[src/rtl/act_window_reader_pkg.sv]
// Shared definitions for the window-reader family (activation and weight
// readers): default widths and the common control FSM state encoding.
package act_window_reader_pkg;

  // Width of every index and command field (entry, y, x, K, ky, kx).
  localparam int PKG_IDX_W = 16;

  // Default activation/weight word width in bits.
  localparam int PKG_DATA_SIZE = 64;

  // Control FSM shared by the window readers.
  //   IDLE  : waiting for a command
  //   RUN   : scanning the window, one capture per advance
  //   DRAIN : final word captured, waiting for it to be accepted
  typedef enum logic [1:0] {
    IDLE  = 2'd0,
    RUN   = 2'd1,
    DRAIN = 2'd2
  } state_e;

endpackage : act_window_reader_pkg

[src/rtl/act_window_reader_if.sv]
// Output word stream of the window reader: valid/ready handshake plus the
// window word, its (ky,kx) offset inside the window and an end-of-window flag.
interface act_window_reader_if #(
  parameter int DATA_SIZE = act_window_reader_pkg::PKG_DATA_SIZE,
  parameter int IDX_W     = act_window_reader_pkg::PKG_IDX_W
);

  logic                 out_valid;
  logic                 out_ready;
  logic [DATA_SIZE-1:0] out_data;
  logic [IDX_W-1:0]     out_ky;
  logic [IDX_W-1:0]     out_kx;
  logic                 out_last;

  // Producer side: the window reader.
  modport master (
    output out_valid,
    output out_data,
    output out_ky,
    output out_kx,
    output out_last,
    input  out_ready
  );

  // Consumer side: whatever accepts the window words.
  modport slave (
    input  out_valid,
    input  out_data,
    input  out_ky,
    input  out_kx,
    input  out_last,
    output out_ready
  );

endinterface : act_window_reader_if

[src/rtl/act_window_reader_window_counter.sv]
// Row-major (ky,kx) position counter for a KxK window.
// kx runs 0..K-1 and wraps to 0 while ky increments. last flags the final
// position (K-1,K-1). clear has priority over step.
module window_counter #(
  parameter int IDX_W = act_window_reader_pkg::PKG_IDX_W
) (
  input  logic             clk,
  input  logic             rst_n,
  input  logic             step,
  input  logic             clear,
  input  logic [IDX_W-1:0] k,
  output logic [IDX_W-1:0] ky,
  output logic [IDX_W-1:0] kx,
  output logic             last
);

  localparam logic [IDX_W-1:0] ONE = {{(IDX_W-1){1'b0}}, 1'b1};

  logic [IDX_W-1:0] ky_q, ky_d;
  logic [IDX_W-1:0] kx_q, kx_d;
  logic [IDX_W-1:0] k_m1;
  logic             kx_end;

  assign k_m1   = k - ONE;
  assign kx_end = (kx_q == k_m1);

  // Next position: restart on clear, otherwise row-major step.
  always_comb begin
    ky_d = ky_q;
    kx_d = kx_q;
    if (clear) begin
      ky_d = '0;
      kx_d = '0;
    end else if (step) begin
      if (kx_end) begin
        kx_d = '0;
        ky_d = ky_q + ONE;
      end else begin
        kx_d = kx_q + ONE;
      end
    end
  end

  // Position register, cleared asynchronously by reset.
  always_ff @(posedge clk or negedge rst_n) begin
    if (!rst_n) begin
      ky_q <= '0;
      kx_q <= '0;
    end else begin
      ky_q <= ky_d;
      kx_q <= kx_d;
    end
  end

  assign ky   = ky_q;
  assign kx   = kx_q;
  assign last = kx_end && (ky_q == k_m1);

endmodule : window_counter

[src/rtl/act_window_reader.sv]
// Activation window reader: given (entry, y, x, K), walks the KxK window
// row-major, drives the read indices to an external combinational activation
// memory and streams each returned word out through one output register
// stage with valid/ready backpressure.
module act_window_reader #(
  parameter int DATA_SIZE = act_window_reader_pkg::PKG_DATA_SIZE,
  parameter int IDX_W     = act_window_reader_pkg::PKG_IDX_W
) (
  input  logic                 clk,
  input  logic                 rst_n,
  // Command
  input  logic                 start,
  input  logic [IDX_W-1:0]     cmd_entry,
  input  logic [IDX_W-1:0]     cmd_y,
  input  logic [IDX_W-1:0]     cmd_x,
  input  logic [IDX_W-1:0]     cmd_k,
  // Activation memory read port
  output logic [IDX_W-1:0]     rd_entry,
  output logic [IDX_W-1:0]     rd_y,
  output logic [IDX_W-1:0]     rd_x,
  input  logic [DATA_SIZE-1:0] rd_data,
  // Output word stream
  act_window_reader_if.master  out_if,
  // Status
  output logic                 busy,
  output logic                 done
);

  import act_window_reader_pkg::*;

  state_e               state_q, state_d;

  // Latched command
  logic [IDX_W-1:0]     entry_q, entry_d;
  logic [IDX_W-1:0]     y_q, y_d;
  logic [IDX_W-1:0]     x_q, x_d;
  logic [IDX_W-1:0]     k_q, k_d;

  // Output register stage
  logic                 out_valid_q, out_valid_d;
  logic                 out_last_q, out_last_d;
  logic [DATA_SIZE-1:0] out_data_q, out_data_d;
  logic [IDX_W-1:0]     out_ky_q, out_ky_d;
  logic [IDX_W-1:0]     out_kx_q, out_kx_d;
  logic                 done_q, done_d;

  // Window position
  logic                 cnt_step;
  logic                 cnt_clear;
  logic [IDX_W-1:0]     cnt_ky;
  logic [IDX_W-1:0]     cnt_kx;
  logic                 cnt_last;

  logic                 advance;
  logic                 xfer;

  window_counter #(
    .IDX_W (IDX_W)
  ) u_window_counter (
    .clk   (clk),
    .rst_n (rst_n),
    .step  (cnt_step),
    .clear (cnt_clear),
    .k     (k_q),
    .ky    (cnt_ky),
    .kx    (cnt_kx),
    .last  (cnt_last)
  );

  // A new word may be captured whenever the output slot is empty or is
  // being emptied this cycle; a transfer is the consumer taking the word.
  assign advance = (state_q == RUN) && (!out_valid_q || out_if.out_ready);
  assign xfer    = out_valid_q && out_if.out_ready;

  // Read indices wrap modulo 2^IDX_W; the memory is never bounds-checked.
  assign rd_entry = entry_q;
  assign rd_y     = y_q + cnt_ky;
  assign rd_x     = x_q + cnt_kx;

  // FSM next-state, command latch and output-stage update.
  always_comb begin
    state_d     = state_q;
    entry_d     = entry_q;
    y_d         = y_q;
    x_d         = x_q;
    k_d         = k_q;
    out_valid_d = out_valid_q;
    out_last_d  = out_last_q;
    out_data_d  = out_data_q;
    out_ky_d    = out_ky_q;
    out_kx_d    = out_kx_q;
    done_d      = 1'b0;
    cnt_step    = 1'b0;
    cnt_clear   = 1'b0;

    unique case (state_q)
      IDLE: begin
        if (start) begin
          if (cmd_k != '0) begin
            entry_d   = cmd_entry;
            y_d       = cmd_y;
            x_d       = cmd_x;
            k_d       = cmd_k;
            cnt_clear = 1'b1;
            state_d   = RUN;
          end else begin
            // Empty window: report completion without producing a word.
            done_d = 1'b1;
          end
        end
      end

      RUN: begin
        if (advance) begin
          out_data_d  = rd_data;
          out_ky_d    = cnt_ky;
          out_kx_d    = cnt_kx;
          out_last_d  = cnt_last;
          out_valid_d = 1'b1;
          cnt_step    = 1'b1;
          if (cnt_last) begin
            state_d = DRAIN;
          end
        end else if (xfer) begin
          out_valid_d = 1'b0;
        end
      end

      DRAIN: begin
        if (xfer) begin
          out_valid_d = 1'b0;
          out_last_d  = 1'b0;
          done_d      = 1'b1;
          state_d     = IDLE;
        end
      end

      default: begin
        state_d = IDLE;
      end
    endcase
  end

  // State, command and output registers; reset abandons any window.
  always_ff @(posedge clk or negedge rst_n) begin
    if (!rst_n) begin
      state_q     <= IDLE;
      entry_q     <= '0;
      y_q         <= '0;
      x_q         <= '0;
      k_q         <= '0;
      out_valid_q <= 1'b0;
      out_last_q  <= 1'b0;
      out_data_q  <= '0;
      out_ky_q    <= '0;
      out_kx_q    <= '0;
      done_q      <= 1'b0;
    end else begin
      state_q     <= state_d;
      entry_q     <= entry_d;
      y_q         <= y_d;
      x_q         <= x_d;
      k_q         <= k_d;
      out_valid_q <= out_valid_d;
      out_last_q  <= out_last_d;
      out_data_q  <= out_data_d;
      out_ky_q    <= out_ky_d;
      out_kx_q    <= out_kx_d;
      done_q      <= done_d;
    end
  end

  assign out_if.out_valid = out_valid_q;
  assign out_if.out_last  = out_last_q;
  assign out_if.out_data  = out_data_q;
  assign out_if.out_ky    = out_ky_q;
  assign out_if.out_kx    = out_kx_q;

  assign busy = (state_q != IDLE);
  assign done = done_q;

endmodule : act_window_reader

[src/flat_wrapper.sv]
// flat-port wrapper written by rule: the top's interface ports become plain ports
module act_window_reader_flat import act_window_reader_pkg::*;
#(
  parameter int DATA_SIZE = act_window_reader_pkg::PKG_DATA_SIZE,
  parameter int IDX_W     = act_window_reader_pkg::PKG_IDX_W
)
  (clk, rst_n, start, cmd_entry, cmd_y, cmd_x, cmd_k, rd_entry, rd_y, rd_x, rd_data, busy, done, out_if_out_valid, out_if_out_data, out_if_out_ky, out_if_out_kx, out_if_out_last, out_if_out_ready);
  act_window_reader_if #(.DATA_SIZE(DATA_SIZE), .IDX_W(IDX_W)) out_if_i ();
  input  logic clk;
  input  logic rst_n;
  input  logic start;
  input  logic [IDX_W-1:0] cmd_entry;
  input  logic [IDX_W-1:0] cmd_y;
  input  logic [IDX_W-1:0] cmd_x;
  input  logic [IDX_W-1:0] cmd_k;
  output logic [IDX_W-1:0] rd_entry;
  output logic [IDX_W-1:0] rd_y;
  output logic [IDX_W-1:0] rd_x;
  input  logic [DATA_SIZE-1:0] rd_data;
  output logic busy;
  output logic done;
  output wire logic [$bits(out_if_i.out_valid)-1:0] out_if_out_valid;
  output wire logic [$bits(out_if_i.out_data)-1:0] out_if_out_data;
  output wire logic [$bits(out_if_i.out_ky)-1:0] out_if_out_ky;
  output wire logic [$bits(out_if_i.out_kx)-1:0] out_if_out_kx;
  output wire logic [$bits(out_if_i.out_last)-1:0] out_if_out_last;
  input wire logic [$bits(out_if_i.out_ready)-1:0] out_if_out_ready;
  assign out_if_out_valid = out_if_i.out_valid;
  assign out_if_out_data = out_if_i.out_data;
  assign out_if_out_ky = out_if_i.out_ky;
  assign out_if_out_kx = out_if_i.out_kx;
  assign out_if_out_last = out_if_i.out_last;
  assign out_if_i.out_ready = out_if_out_ready;
  act_window_reader #(.DATA_SIZE(DATA_SIZE), .IDX_W(IDX_W)) u_core (.clk(clk), .rst_n(rst_n), .start(start), .cmd_entry(cmd_entry), .cmd_y(cmd_y), .cmd_x(cmd_x), .cmd_k(cmd_k), .rd_entry(rd_entry), .rd_y(rd_y), .rd_x(rd_x), .rd_data(rd_data), .out_if(out_if_i), .busy(busy), .done(done));
endmodule
[config.mk]
export PLATFORM = asap7
export DESIGN_NAME = act_window_reader_flat
export DESIGN_NICKNAME = d
export VERILOG_FILES = /design/src/rtl/act_window_reader_pkg.sv /design/src/rtl/act_window_reader_if.sv /design/src/rtl/act_window_reader_window_counter.sv /design/src/rtl/act_window_reader.sv /design/src/flat_wrapper.sv
export SDC_FILE = /design/constraint.sdc
export NUM_CORES = 1
export LEC_CHECK = 0
export ABC_AREA = 1
export BUFFER_PORTS_ARGS = -buffer_cell BUFx2_ASAP7_75t_R
export CORE_MARGIN = 1
export CORE_UTILIZATION = 30
export CORNER = WC
export CTS_CLUSTER_SIZE = 25
export DETAILED_ROUTE_END_ITERATION = 7
export GPL_TIMING_DRIVEN = 0
export PLACE_DENSITY = 0.5
export SLEW_MARGIN = 15
export SYNTH_ARGS = -nofsm -noshare
export SYNTH_HDL_FRONTEND = slang
export SYNTH_HIERARCHICAL = 1
export SYNTH_MINIMUM_KEEP_SIZE = 0
export SYNTH_SLANG_ARGS = --single-unit
[constraint.sdc]
# times in ps, capacitances in fF
create_clock -name clk -period 1095 [get_ports clk]
set_clock_uncertainty 10 [all_clocks]
set_input_delay 54.75 -clock clk [delete_from_list [all_inputs] [get_ports clk]]
set_output_delay 54.75 -clock clk [all_outputs]
set_load 1 [all_outputs]
==> Word level (Yosys, flattened, before mapping) <==
Cells that the tools add are included.
{ "totals": {"regBits": 197, "wordCells": 70} }
{ "op_classes": {"n_addsub": 5, "n_mux": 27, "n_eq_ne": 9, "reduce_logical": 16} }
{ "ops": {"columns": ["operator", "n"], "rows": [
  ["16-bit two-way mux", 6],
  ["16-bit by 1-bit adder with 16-bit output, second input constant", 2],
  ["16-bit adder", 2],
  ["16-bit == test", 2],
  ["16-bit nonzero test", 1],
  ["16-bit by 1-bit subtractor with 16-bit output, second input constant", 1],
  ["1-bit two-way mux", 12],
  ["2-bit two-way mux", 5],
  ["2-bit by 1-bit != test with 1-bit output, second input constant", 4],
  ["2-bit nonzero test", 4],
  ["1-bit case mux with 2 select lines", 3],
  ["2-bit case mux with 3 select lines", 1],
  ["3-bit AND reduction", 2],
  ["5-bit AND reduction", 1],
  ["2-bit AND reduction", 2],
  ["1-bit logical AND", 3],
  ["2-bit by 1-bit == test with 1-bit output, second input constant", 1],
  ["2-bit == test, second input constant", 1],
  ["2-bit logical NOT", 1],
  ["2-bit != test, second input constant", 1],
  ["1-bit logical NOT", 1],
  ["1-bit logical OR", 1]
]} }

==> Longest topological paths before layout <==
Gate-level depths: netlist of run 1.
{ "logic_depth": {"word_depth": 7, "depth_mapped": 18, "mapped_depth_nobuf": 17} }

==> By module <==
Netlist of run 1, hierarchy kept.
{ "by_module_without_submodules": {"columns": ["module", "cells_each", "seq_area_each_um2", "area_each_um2", "n_inst"], "rows": [
  ["act_window_reader", 1180, 62.548, 153.221, 1],
  ["window_counter", 447, 12.131, 53.494, 1]
]} }

==> Least setup slack after synthesis of run 1 <==
No wires, ideal clock.
{ "synth_path": {"path_type": "register to register", "start": "register u_core.state_q[0]", "end": "register u_core.u_window_counter.kx_q[14], in the netlist u_core/u_window_counter/kx[14]", "slack_ps": 412.3, "arrival_time_ps": 635.6, "required_time_ps": 1047.9, "setup_time_ps": 37.1, "stages_incl_launch_ff": 18, "path_buffers": 3, "cell_sequence": "DFFASRHQNx1 -> NAND2x2 -> NOR2x1 -> INVx1 -> NOR2x1 -> BUFx6f -> BUFx12f -> BUFx2 -> NOR2x1 -> INVx1 -> NAND2x1 -> INVx1 -> NAND2x1 -> NOR2x1 -> NAND2x1 -> OR3x1 -> XOR2x2 -> NOR2x1"} }
{ "synth_via": {"elab_cells_between_ends": 8, "cone_classes": "1 x eq/ne; 4 x mux; 3 x reduce/logical"} }
{ "synth_lines": {"columns": ["item", "line", "rtl"], "rows": [
  ["start, declared", "act_window_reader.sv:31", "state_e state_q, state_d;"],
  ["start signal, assigned", "act_window_reader.sv:159", "state_q <= state_d;"],
  ["2-bit logical NOT (*)", "act_window_reader.sv:96", "unique case (state_q)"],
  ["1-bit two-way mux (*)", "act_window_reader.sv:96", null],
  ["net u_core.cnt_clear", "act_window_reader.sv:49", "logic cnt_clear;"],
  ["16-bit two-way mux / 2-bit nonzero test (equally long branches)", null, null],
  ["end signal, assigned", "act_window_reader_window_counter.sv:51", "kx_q <= kx_d;"],
  ["end, declared", "act_window_reader_window_counter.sv:20", "logic [IDX_W-1:0] kx_q, kx_d;"]
]} }
The timed path passes the listed nets; every way through them passes the cells marked *.
A chain may end at the register's enable or synchronous reset.

==> Worst setup path after layout of run 1 <==
Same ends and word-level chain as after synthesis.

==> qor.csv, run 1 <==
metric,value,unit
synth.top_cell.area_share,36.1,%
cts_tree,built,
clk_pin_slew,25,ps
tns,0,ps
ir_drop,1240,µV
worst_slew_pin_slew,179,ps
crit_start,u_core/state_q[0],
critPathLaunchType,flop,
ys_ff_latch,197,
p_int,451,µW
yosys.area.top_type,DFFASRHQNx1,
final-setup-viol-count,0,
cp_slowest_cell,DFFASRHQNx1,
die-area,798,µm²
worst_path_most_repeated_cell,NOR2x1,
path_delay_family,simple AND/OR/NAND/NOR gates,
initial_core_util,30.5,%
max_freq,1.24,GHz
synthArstFlopShare,100,%
grt_use_total,8.10,%
finalCriticalPeriod,809,ps
crit_path_end_kind,flop,
cp.arrival,880,ps
worst_slack,286,ps
power.density,2810,nW/µm²
r2r_cells,17,
antennaDiodeCount,0,
min-delay-start,cmd_x[4],
hpwlAfterDp,4130,µm
pre_cts_ws,293,ps
finalCritPeriodShare,73.9,%
place_congestion,0.559,
syn_area,207,µm²
hold_depth,5,
via_count,15700,
drive_gt1_share,34.2,%
cp.buffers_inverters,6,
critPathKind,flop to flop,
syn_area_per_cell,0.127,µm²
pwr-share-clk,21.7,%
synthCells,1627,
drtIter0Drc,177,
rr_startpoint,u_core/state_q[0],
rrSetupSlack,286,ps
status,finished clean,
overflow,0,
seqPwrFrac,26.9,%
crit_fanout,10,
largest_reg_flops,64,
via_per_inst,5.87,
grt_pass1_vias,15100,
cts_root_buffer,BUFx8,
fill_cells,3570,
h-tree-depth,4,
hp-class,primary input to flop,
numCtsBuffers,17,
p_switching,315,µW
grt_max_degree,57,
slew_violations,0,
fp.coreArea,679,µm²
die_w,28.2,µm
clkLatencyLatePin,121,ps
grt_pass1_wl,8170,µm
finalPower,769,µW
maxCapViolations,0,
r2r-end,u_core/u_window_counter/kx[14],
cts_sinks,197,
route.detailed.drc,0,
synth_cell_types,37,
synth-seq-area-share,36.1,%
cts_buffer_depth,2,
timing.final.hold_violations,0,
finalNetCount,2563,
ys_top_cells_by_count,"292 x INVx1, 278 x NAND2x1, 235 x NOR2x1, 197 x DFFASRHQNx1, 149 x OAI21x1",
ys.warnings.count,34,
switching_share,40.9,%
whs_endpoint,u_core/x_q[4],
rows,96,
ant_nets,0,
rsz0062_at_grt,no,
cp_cell_sequence,NAND2x2 -> NOR2x1 -> INVx1 -> NOR2x1 -> BUFx6f -> BUFx12f -> BUFx2 -> NOR2x1 -> INVx1 -> NAND2x1 -> INVx1 -> NAND2x1 -> NOR2x1 -> NAND2x1 -> OR3x1 -> XOR2x2 -> NOR2x1,
yosysMostFrequentCell,INVx1,
synth.area.top_cells,"DFFASRHQNx1 36%, NAND2x1 12%, NOR2x1 9.9%",
required,1166,ps
dr.pass1.iters,3,
slowest_delay,118,ps
slew_headroom,43.9,%
combPwrFrac,51.5,%
io_buffers,279,
wire_per_inst,1.97,µm
boundaryPins,280,
p_leak,2760,nW
ys_dominant_reg_cell,DFFASRHQNx1,
die_y,28.2,µm
finalWirelength,5280,µm
area_delta_synth_final,32.5,%
==> timing repair <==
action                                 CTS  global route
endpoints found under the hold margin  182             9
setup buffers                            0             0
hold buffers                           297             9
==> tightest hold or removal path: cells and delay by family <==
kind                   cells  cell delay, ps
buffers and inverters      3              76
AND/OR/NAND/NOR            2              28
==> final cells by class <==
cell class,count,area (µm²),share of cell area [%]
multi-input combinational,1071,113,41.2
sequential,197,74.7,27.3
timing repair buffer,588,44.1,16.1
inverter,296,13.0,4.75
tie,197,8.62,3.15
tap,241,7.03,2.57
buffer,61,6.04,2.20
clock buffer,20,5.76,2.10
clock inverter,12,1.76,0.644
==> power groups by stage <==
stage,clock [mW],combinational (mW),sequential (mW)
2_1_floorplan,0,0.299,0.206
3_3_place_gp,0,0.382,0.210
3_5_place_dp,0,0.384,0.210
4_1_cts,0.171,0.400,0.207
5_1_grt,0.176,0.420,0.209
6_report,0.167,0.396,0.206
==> through the flow <==
step,hold slack [ps],cells,util (%),cell area (µm²)
finish,4.89,2683,40.4,274
CTS,0.113,2674,40.3,273
global route,0.00458,2683,40.4,274
detailed placement,63.2,2345,35.9,244
floorplan,16.5,1822,-,215
global placement,78.7,2342,35.7,243
==> metal layers <==
layer	share of wire [%]	global-route usage (%)	vias up	wire (µm)
M2	42	19.0	8627	2210
M3	49	16.5	604	2580
M7	0	0	-	0
M6	0	0	0	0
M4	6.4	2.13	145	340
M5	2.8	1.84	0	147
M1	-	-	6369	-
==> how the worst max path moves through the flow <==
stage / to / cells after the start / slack, ps
floorplan: u_core/u_window_counter/kx[14] / 17 / 412
global placement: u_core/u_window_counter/kx[14] / 17 / 295
detailed placement: u_core/u_window_counter/kx[14] / 17 / 293
CTS: u_core/u_window_counter/kx[14] / 17 / 280
global route: u_core/u_window_counter/kx[14] / 17 / 251
finish: u_core/u_window_counter/kx[14] / 17 / 286
==> logic make-up after synthesis <==
logic type / count (synthesis) / synth area share (%)
flip-flops: 197 / 36.1
AO/OA/AOI/OAI: 336 / 17.6
XOR/XNOR: 103 / 7.99
buffers and inverters: 357 / 9.21
other: 2 / 0.0423
AND/OR/NAND/NOR: 630 / 28.8
adder cells (fa/ha/maj): 2 / 0.197
==> placed cells by master (no fill, tap or decap), drive strengths merged, types with 3 or more instances in the layout <==
| cell type | instances |
|---|---|
| AND2 | 22 |
| AND3 | 18 |
| AO21 | 107 |
| AOI21 | 67 |
| BUF | 669 |
| CKINVDC | 3 |
| DFFASRHQN | 197 |
| INV | 305 |
| NAND2 | 282 |
| NAND3 | 40 |
| NOR2 | 250 |
| NOR3 | 4 |
| OA21 | 3 |
| OAI21 | 149 |
| OR3 | 5 |
| OR4 | 6 |
| TIEHI | 197 |
| XNOR2 | 32 |
| XOR2 | 71 |
No activity file was read; power rests on OpenSTA's default activity.
==> inputs of run 2 (changes only) <==
==> constraint.sdc (replaced) <==
# times in ps, capacitances in fF
create_clock -name clk -period 750 [get_ports clk]
set_clock_uncertainty 10 [all_clocks]
set_input_delay 37.5 -clock clk [delete_from_list [all_inputs] [get_ports clk]]
set_output_delay 37.5 -clock clk [all_outputs]
set_load 1 [all_outputs]
==> qor.csv, run 2 (synthesized netlist as in run 1, its figures left out) <==
metric,value,unit,change
status,finished clean,,unchanged
overflow,0,,unchanged
finalPower,1.13,mW,was 769 µW
dpl-instance-area,244,µm²,unchanged
antennaDiodeCount,0,,unchanged
hp-class,primary input to flop,,unchanged
rrSetupSlack,38,ps,was 286 ps
grt_pass1_vias,15600,,"was 15,100"
finalCritPeriodShare,94.9,%,was 73.9%
layout_commonest_cell,BUFx2,,unchanged
cts_buffer_depth,2,,unchanged
dp_cells,2345,,unchanged
cts_tree,built,,unchanged
via_per_inst,5.80,,was 5.87
finalCriticalPeriod,712,ps,was 809 ps
grt_use_total,8.19,%,was 8.10%
r2r-end,u_core/out_if.out_last,,was u_core/u_window_counter/kx[14]
hold_slack,10.4,ps,was 4.89 ps
grt_pass1_wl,8320,µm,was 8170 µm
ant_nets,0,,unchanged
route.detailed.drc,0,,unchanged
fin_area,281,µm²,was 274 µm²
critPathKind,flop to flop,,unchanged
required,825,ps,was 1166 ps
io_buffers,279,,unchanged
worst_slack,38.0,ps,was 286 ps
boundaryPins,280,,unchanged
hold_depth,6,,was 5
h-tree-depth,4,,unchanged
slew_violations,0,,unchanged
rsz0062_at_grt,no,,unchanged
tns,0,ps,unchanged
via_count,16100,,"was 15,700"
place_congestion,0.559,,unchanged
critPathLaunchType,flop,,unchanged
r2r_cells,15,,was 17
clkLatencyLatePin,121,ps,about the same
slew_headroom,48.0,%,was 43.9%
ir_drop,1810,µV,was 1240 µV
rr_startpoint,u_core/k_q[0],,was u_core/state_q[0]
max_freq,1.40,GHz,was 1.24 GHz
grt_max_degree,57,,unchanged
crit_path_end_kind,flop,,unchanged
die_y,28.2,µm,unchanged
initial_core_util,30.5,%,unchanged
drive_gt1_share,36.7,%,was 34.2%
crit_start,u_core/k_q[0],,was u_core/state_q[0]
fin_util,41.4,%,was 40.4%
finalWirelength,5320,µm,was 5280 µm
die-area,798,µm²,unchanged
layout.cells.non_filler,2775,,"was 2,683"
p_leak,2890,nW,was 2760 nW
finalNetCount,2655,,"was 2,563"
drtIter0Drc,234,,was 177
die_w,28.2,µm,unchanged
pre_cts_ws,-52.4,ps,was 293 ps
dr.pass1.iters,3,,unchanged
numCtsBuffers,17,,unchanged
area_delta_synth_final,35.9,%,was 32.5%
maxCapViolations,0,,unchanged
cts_sinks,197,,unchanged
clk_pin_slew,24,ps,was 25 ps
crit_fanout,8,,was 10
cp.arrival,787,ps,was 880 ps
power.density,4040,nW/µm²,was 2810 nW/µm²
hpwlAfterDp,4130,µm,unchanged
worstSetupEndpoint,u_core/out_if.out_last,,was u_core/u_window_counter/kx[14]
largest_reg_flops,64,,unchanged
fp.coreArea,679,µm²,unchanged
worst_slew_pin_slew,166,ps,was 179 ps
timing.final.hold_violations,0,,unchanged
wire_per_inst,1.92,µm,was 1.97 µm
rows,96,,unchanged
layout_common_cells,"704 x BUFx2, 291 x INVx1, 277 x NAND2x1",,"was 614 x BUFx2, 292 x INVx1, 278 x NAND2x1"
final-setup-viol-count,0,,unchanged
cts_root_buffer,BUFx8,,unchanged
==> run 2: cell types whose count changed in the layout (fill, tap and decap cells not counted) <==
cell / delta
INVx2: +1
NOR2x2: +3
NAND2x2: +1
NAND2x1: -1
INVx1: -1
BUFx2: +90
BUFx4f: +2
NOR2x1: -3
==> run 2: worst min-delay path by stage <==
stage	to	from
after global placement	u_core/rd_entry[13]	cmd_entry[13]
after floorplan	u_core/done	rst_n
final	u_core/x_q[0]	cmd_x[0]
after CTS	u_core/rd_entry[3]	cmd_entry[3]
after global routing	u_core/rd_entry[7]	cmd_entry[7]
after detailed placement	u_core/rd_entry[7]	rst_n
==> run 2: layer usage <==
metal	routed length, µm	GRT usage, %	vias up	part of all wire, %
M7	0	0	-	0
M4	339	2.12	144	6.4
M1	-	-	6553	-
M2	2220	19.1	8806	42
M5	143	1.87	0	2.7
M6	0	0	0	0
M3	2620	16.8	601	49
==> run 2: power breakdown <==
part | leakage (nW) | switching (mW) | total (mW) | internal [mW]
combinational | 2310 | 0.317 | 0.590 | 0.270
sequential | 432 | 0.0388 | 0.301 | 0.262
clock | 143 | 0.107 | 0.243 | 0.136
==> run 2: cell type report <==
class / count / area (µm²)
plain buffers: 60 / 6.04
clock buffers: 20 / 5.76
clock inverters: 12 / 1.76
fillers: 3617 / 398
inverters: 296 / 13.0
multi-input cells: 1071 / 113
flip-flops and latches: 197 / 74.7
well taps: 241 / 7.03
tie cells: 197 / 8.62
repair buffers: 681 / 50.9
==> run 2: repair_timing <==
action | 4_1_cts | 5_1_grt
hold buffers | 393 | 0
pin swaps | 2 | 0
endpoints found under the setup margin | 21 | 2
setup buffers | 3 | 3
hold endpoints to repair | 232 | 0
==> run 2: critical path: stages, from the launching register on <==
cell         delay [ps]
DFFASRHQNx1          85
INVx1                33
BUFx6f               41
NOR2x2               32
NAND2x2              51
NOR2x2               49
AOI21x1              46
NOR2x1               35
XOR2x2               54
AND2x2               28
AND4x1               50
AND3x1               47
INVx1                19
NOR2x1               25
AO32x1               40
BUFx2                27
==> inputs of run 3 (changes only) <==
--- a/config.mk
+++ b/config.mk
@@ -17,6 +17,4 @@
 export SLEW_MARGIN = 15
 export SYNTH_ARGS = -nofsm -noshare
 export SYNTH_HDL_FRONTEND = slang
-export SYNTH_HIERARCHICAL = 1
-export SYNTH_MINIMUM_KEEP_SIZE = 0
 export SYNTH_SLANG_ARGS = --single-unit
==> qor.csv, run 3 <==
metric,value,unit,change
finalWirelength,4670,µm,was 5320 µm
worst_slack,22.1,ps,was 38.0 ps
grt_pass1_wl,7220,µm,was 8320 µm
slew_headroom,56.5,%,was 48.0%
crit_fanout,5,,was 8
syn_area_per_cell,0.135,µm²,was 0.127 µm²
grt_pass1_vias,13900,,"was 15,600"
synthArstFlopShare,100,%,unchanged
place_congestion,0.565,,was 0.559
layout.cells.non_filler,2384,,"was 2,775"
boundaryPins,280,,unchanged
cp_slowest_cell,DFFASRHQNx1,,unchanged
finalCritPeriodShare,97.1,%,was 94.9%
route.detailed.drc,0,,unchanged
drive_gt1_share,42.2,%,was 36.7%
largest_reg_flops,64,,unchanged
synth_cell_types,36,,was 37
switching_share,38.6,%,was 40.8%
drtIter0Drc,225,,was 234
ys.warnings.count,1,,was 34
tns,0,ps,unchanged
critPathLaunchType,flop,,unchanged
dp_cells,1952,,"was 2,345"
ant_nets,0,,unchanged
overflow,0,,unchanged
slowest_delay,112,ps,was 85 ps
synthCells,1295,,"was 1,627"
cts_sinks,197,,unchanged
fp.coreArea,580,µm²,was 679 µm²
p_int,900,µW,was 668 µW
finalCriticalPeriod,728,ps,was 712 ps
rsz0062_at_grt,no,,unchanged
h-tree-depth,4,,unchanged
finalPower,1.47,mW,was 1.13 mW
ys_top_cells_by_count,"247 x NOR2x1, 198 x AO21x1, 197 x DFFASRHQNx1, 190 x INVx1, 89 x NAND2x1",,"was 292 x INVx1, 278 x NAND2x1, 235 x NOR2x1, 197 x DFFASRHQNx1, 149 x OAI21x1"
critPathKind,flop to output pin,,was flop to flop
wire_per_inst,1.96,µm,was 1.92 µm
dr.pass1.iters,4,,was 3
hp-class,primary input to async pin,,was primary input to flop
m2Wirelength,1910,µm,was 2220 µm
hpwlAfterDp,3560,µm,was 4130 µm
max_freq,1.37,GHz,was 1.40 GHz
grt_max_degree,56,,was 57
die_w,26.2,µm,was 28.2 µm
rows,89,,was 96
power.density,5910,nW/µm²,was 4040 nW/µm²
yosysMostFrequentCell,NOR2x1,,was INVx1
synth.area.top_cells,"DFFASRHQNx1 43%, NOR2x1 12%, AO21x1 9.9%",,"was DFFASRHQNx1 36%, NAND2x1 12%, NOR2x1 9.9%"
cts_tree,built,,unchanged
timing.final.hold_violations,0,,unchanged
numCtsBuffers,17,,unchanged
final-setup-viol-count,0,,unchanged
cp.arrival,680,ps,was 787 ps
seqPwrFrac,28.4,%,was 26.6%
required,703,ps,was 825 ps
p_switching,568,µW,was 463 µW
status,finished clean,,unchanged
via_count,14200,,"was 16,100"
initial_core_util,30.2,%,was 30.5%
layout_common_cells,"726 x BUFx2, 246 x NOR2x1, 198 x AO21x1",,"was 704 x BUFx2, 291 x INVx1, 277 x NAND2x1"
crit_path_end_kind,output pin,,was flop
via_per_inst,5.96,,was 5.80
synth_comb_area_leader,simple AND/OR/NAND/NOR gates,,unchanged
area_delta_synth_final,42.0,%,was 35.9%
finalNetCount,2327,,"was 2,655"
cts_root_buffer,BUFx8,,unchanged
wl_m4,462,µm,was 339 µm
cts_buffer_depth,2,,unchanged
synth_fa_ha_area_share,0.383,%,was 0.197%
worst_slew_pin_slew,139,ps,was 166 ps
die_y,26.2,µm,was 28.2 µm
wl_m3,2200,µm,was 2620 µm
synth.top_cell.area_share,42.6,%,was 36.1%
layout_commonest_cell,BUFx2,,unchanged
ys_ff_latch,197,,unchanged
die-area,685,µm²,was 798 µm²
slew_violations,0,,unchanged
synth-xor-area-share,6.60,%,was 7.99%
combPwrFrac,54.8,%,was 52.0%
grt_use_total,8.41,%,was 8.19%
synth_compound_area_share,17.3,%,was 17.6%
p_leak,2620,nW,was 2890 nW
io_buffers,279,,unchanged
pre_cts_ws,26.3,ps,was -52.4 ps
synth-seq-area-share,42.6,%,was 36.1%
antennaDiodeCount,0,,unchanged
syn_area,175,µm²,was 207 µm²
yosys.area.top_type,DFFASRHQNx1,,unchanged
clkLatencyLatePin,120,ps,was 121 ps
pwr-share-clk,16.8,%,was 21.4%
ir_drop,1700,µV,was 1810 µV
maxCapViolations,0,,unchanged
ys_dominant_reg_cell,DFFASRHQNx1,,unchanged
cp_cell_sequence,INVx1 -> FAx1 -> INVx1 -> AO21x1 -> AND2x2 -> AOI21x1 -> NOR2x1 -> AND2x2 -> AO21x1 -> AOI21x1 -> XNOR2x2 -> BUFx2,,was INVx1 -> BUFx6f -> NOR2x2 -> NAND2x2 -> NOR2x2 -> AOI21x1 -> NOR2x1 -> XOR2x2 -> AND2x2 -> AND4x1 -> AND3x1 -> INVx1 -> NOR2x1 -> AO32x1 -> BUFx2
synthSimpleGateAreaFrac,25.3,%,was 28.8%
clk_pin_slew,23,ps,was 24 ps
run 3: cell types whose count changed in the layout (fill, tap and decap cells not counted), moves of 11 or more:
cell     change
AOI21x1     -35
NOR2x2      -14
OAI21x1     -94
NAND3x1     -29
BUFx3       -11
NAND2x1    -188
INVx1      -101
AO21x1      +91
XNOR2x2     -21
AND2x2      +24
XOR2x2      -11
NOR2x1      +14
BUFx2       +22
BUFx6f      -12
run 3: worst max-delay path, delay by kind of cell, from the launching register on:
kind	cells	cell delay (ps)
adder cells (fa/ha/maj)	1	47
flip-flops	1	112
AND/OR/NAND/NOR	3	98
AO/OA/AOI/OAI	4	119
XOR/XNOR	1	55
buffers and inverters	3	124
run 3: through the flow:
step / util (%) / hold WS (ps) / cell area, µm²
final: 42.9 / 5.66 / 249
after global routing: 42.9 / 0.000958 / 249
after CTS: 42.8 / 1.70 / 248
after detailed placement: 36.4 / 29.1 / 211
after global placement: 36.1 / 63.8 / 209
after floorplan: - / -0.748 / 184
run 3: worst paths after layout:
check / start / to / slack [ps] / depth (start not counted)
max: u_core.u_window_counter.kx[1] / rd_x[12] / 22 / 12
min: rst_n / u_core.out_if.out_data[17] / 6 / 5
max reg2reg: u_core.k_q[0] / u_core.u_window_counter.ky[2] / 28 / 15
min reg2reg: u_core.state_q[0] / u_core.state_q[0] / 90 / 1
max in group asynchronous: rst_n / u_core.out_if.out_ky[4] / 461 / 8
min in group clk: rd_data[18] / u_core.out_if.out_data[18] / 12 / 5
run 3: cell families after synthesis:
family / Yosys count
XOR/XNOR: 72
adder cells (fa/ha/maj): 4
flip-flops: 197
AND/OR/NAND/NOR: 466
AO/OA/AOI/OAI: 305
buffers and inverters: 250
other: 1
run 3: power groups by stage:
| stage | registers [mW] | logic (mW) | clock network (mW) |
|---|---|---|---|
| 2_1_floorplan | 0.411 | 0.527 | 0 |
| 3_3_place_gp | 0.423 | 0.695 | 0 |
| 3_5_place_dp | 0.422 | 0.700 | 0 |
| 4_1_cts | 0.419 | 0.804 | 0.253 |
| 5_1_grt | 0.424 | 0.852 | 0.262 |
| 6_report | 0.418 | 0.806 | 0.247 |
run 3: layout make-up:
| cell class | instances | area, µm² |
|---|---|---|
| Clock inverter | 12 | 2.54 |
| Tie cell | 197 | 8.62 |
| Buffer | 57 | 5.10 |
| Multi-Input combinational cell | 847 | 87.1 |
| Timing Repair Buffer | 683 | 51.4 |
| Inverter | 193 | 8.49 |
| Sequential cell | 197 | 74.7 |
| Fill cell | 3090 | 331 |
| Tap cell | 178 | 5.19 |
| Clock buffer | 20 | 5.76 |
run 3: layer usage:
metal | share of wire, % | global-route usage [%] | vias up
M7 | 0 | 0 | -
M6 | 0 | 0 | 0
M5 | 2.3 | 1.49 | 0
M4 | 9.9 | 3.32 | 131
M3 | 47 | 16.6 | 669
M2 | 41 | 19.7 | 7758
M1 | - | - | 5642
run 3: repair_timing:
action / 4_1_cts / 5_1_grt
endpoints found under the hold margin: 241 / 0
setup buffers: 0 / 7
gates resized for setup: 0 / 2
setup endpoints to repair: 0 / 26
hold buffers: 393 / 0
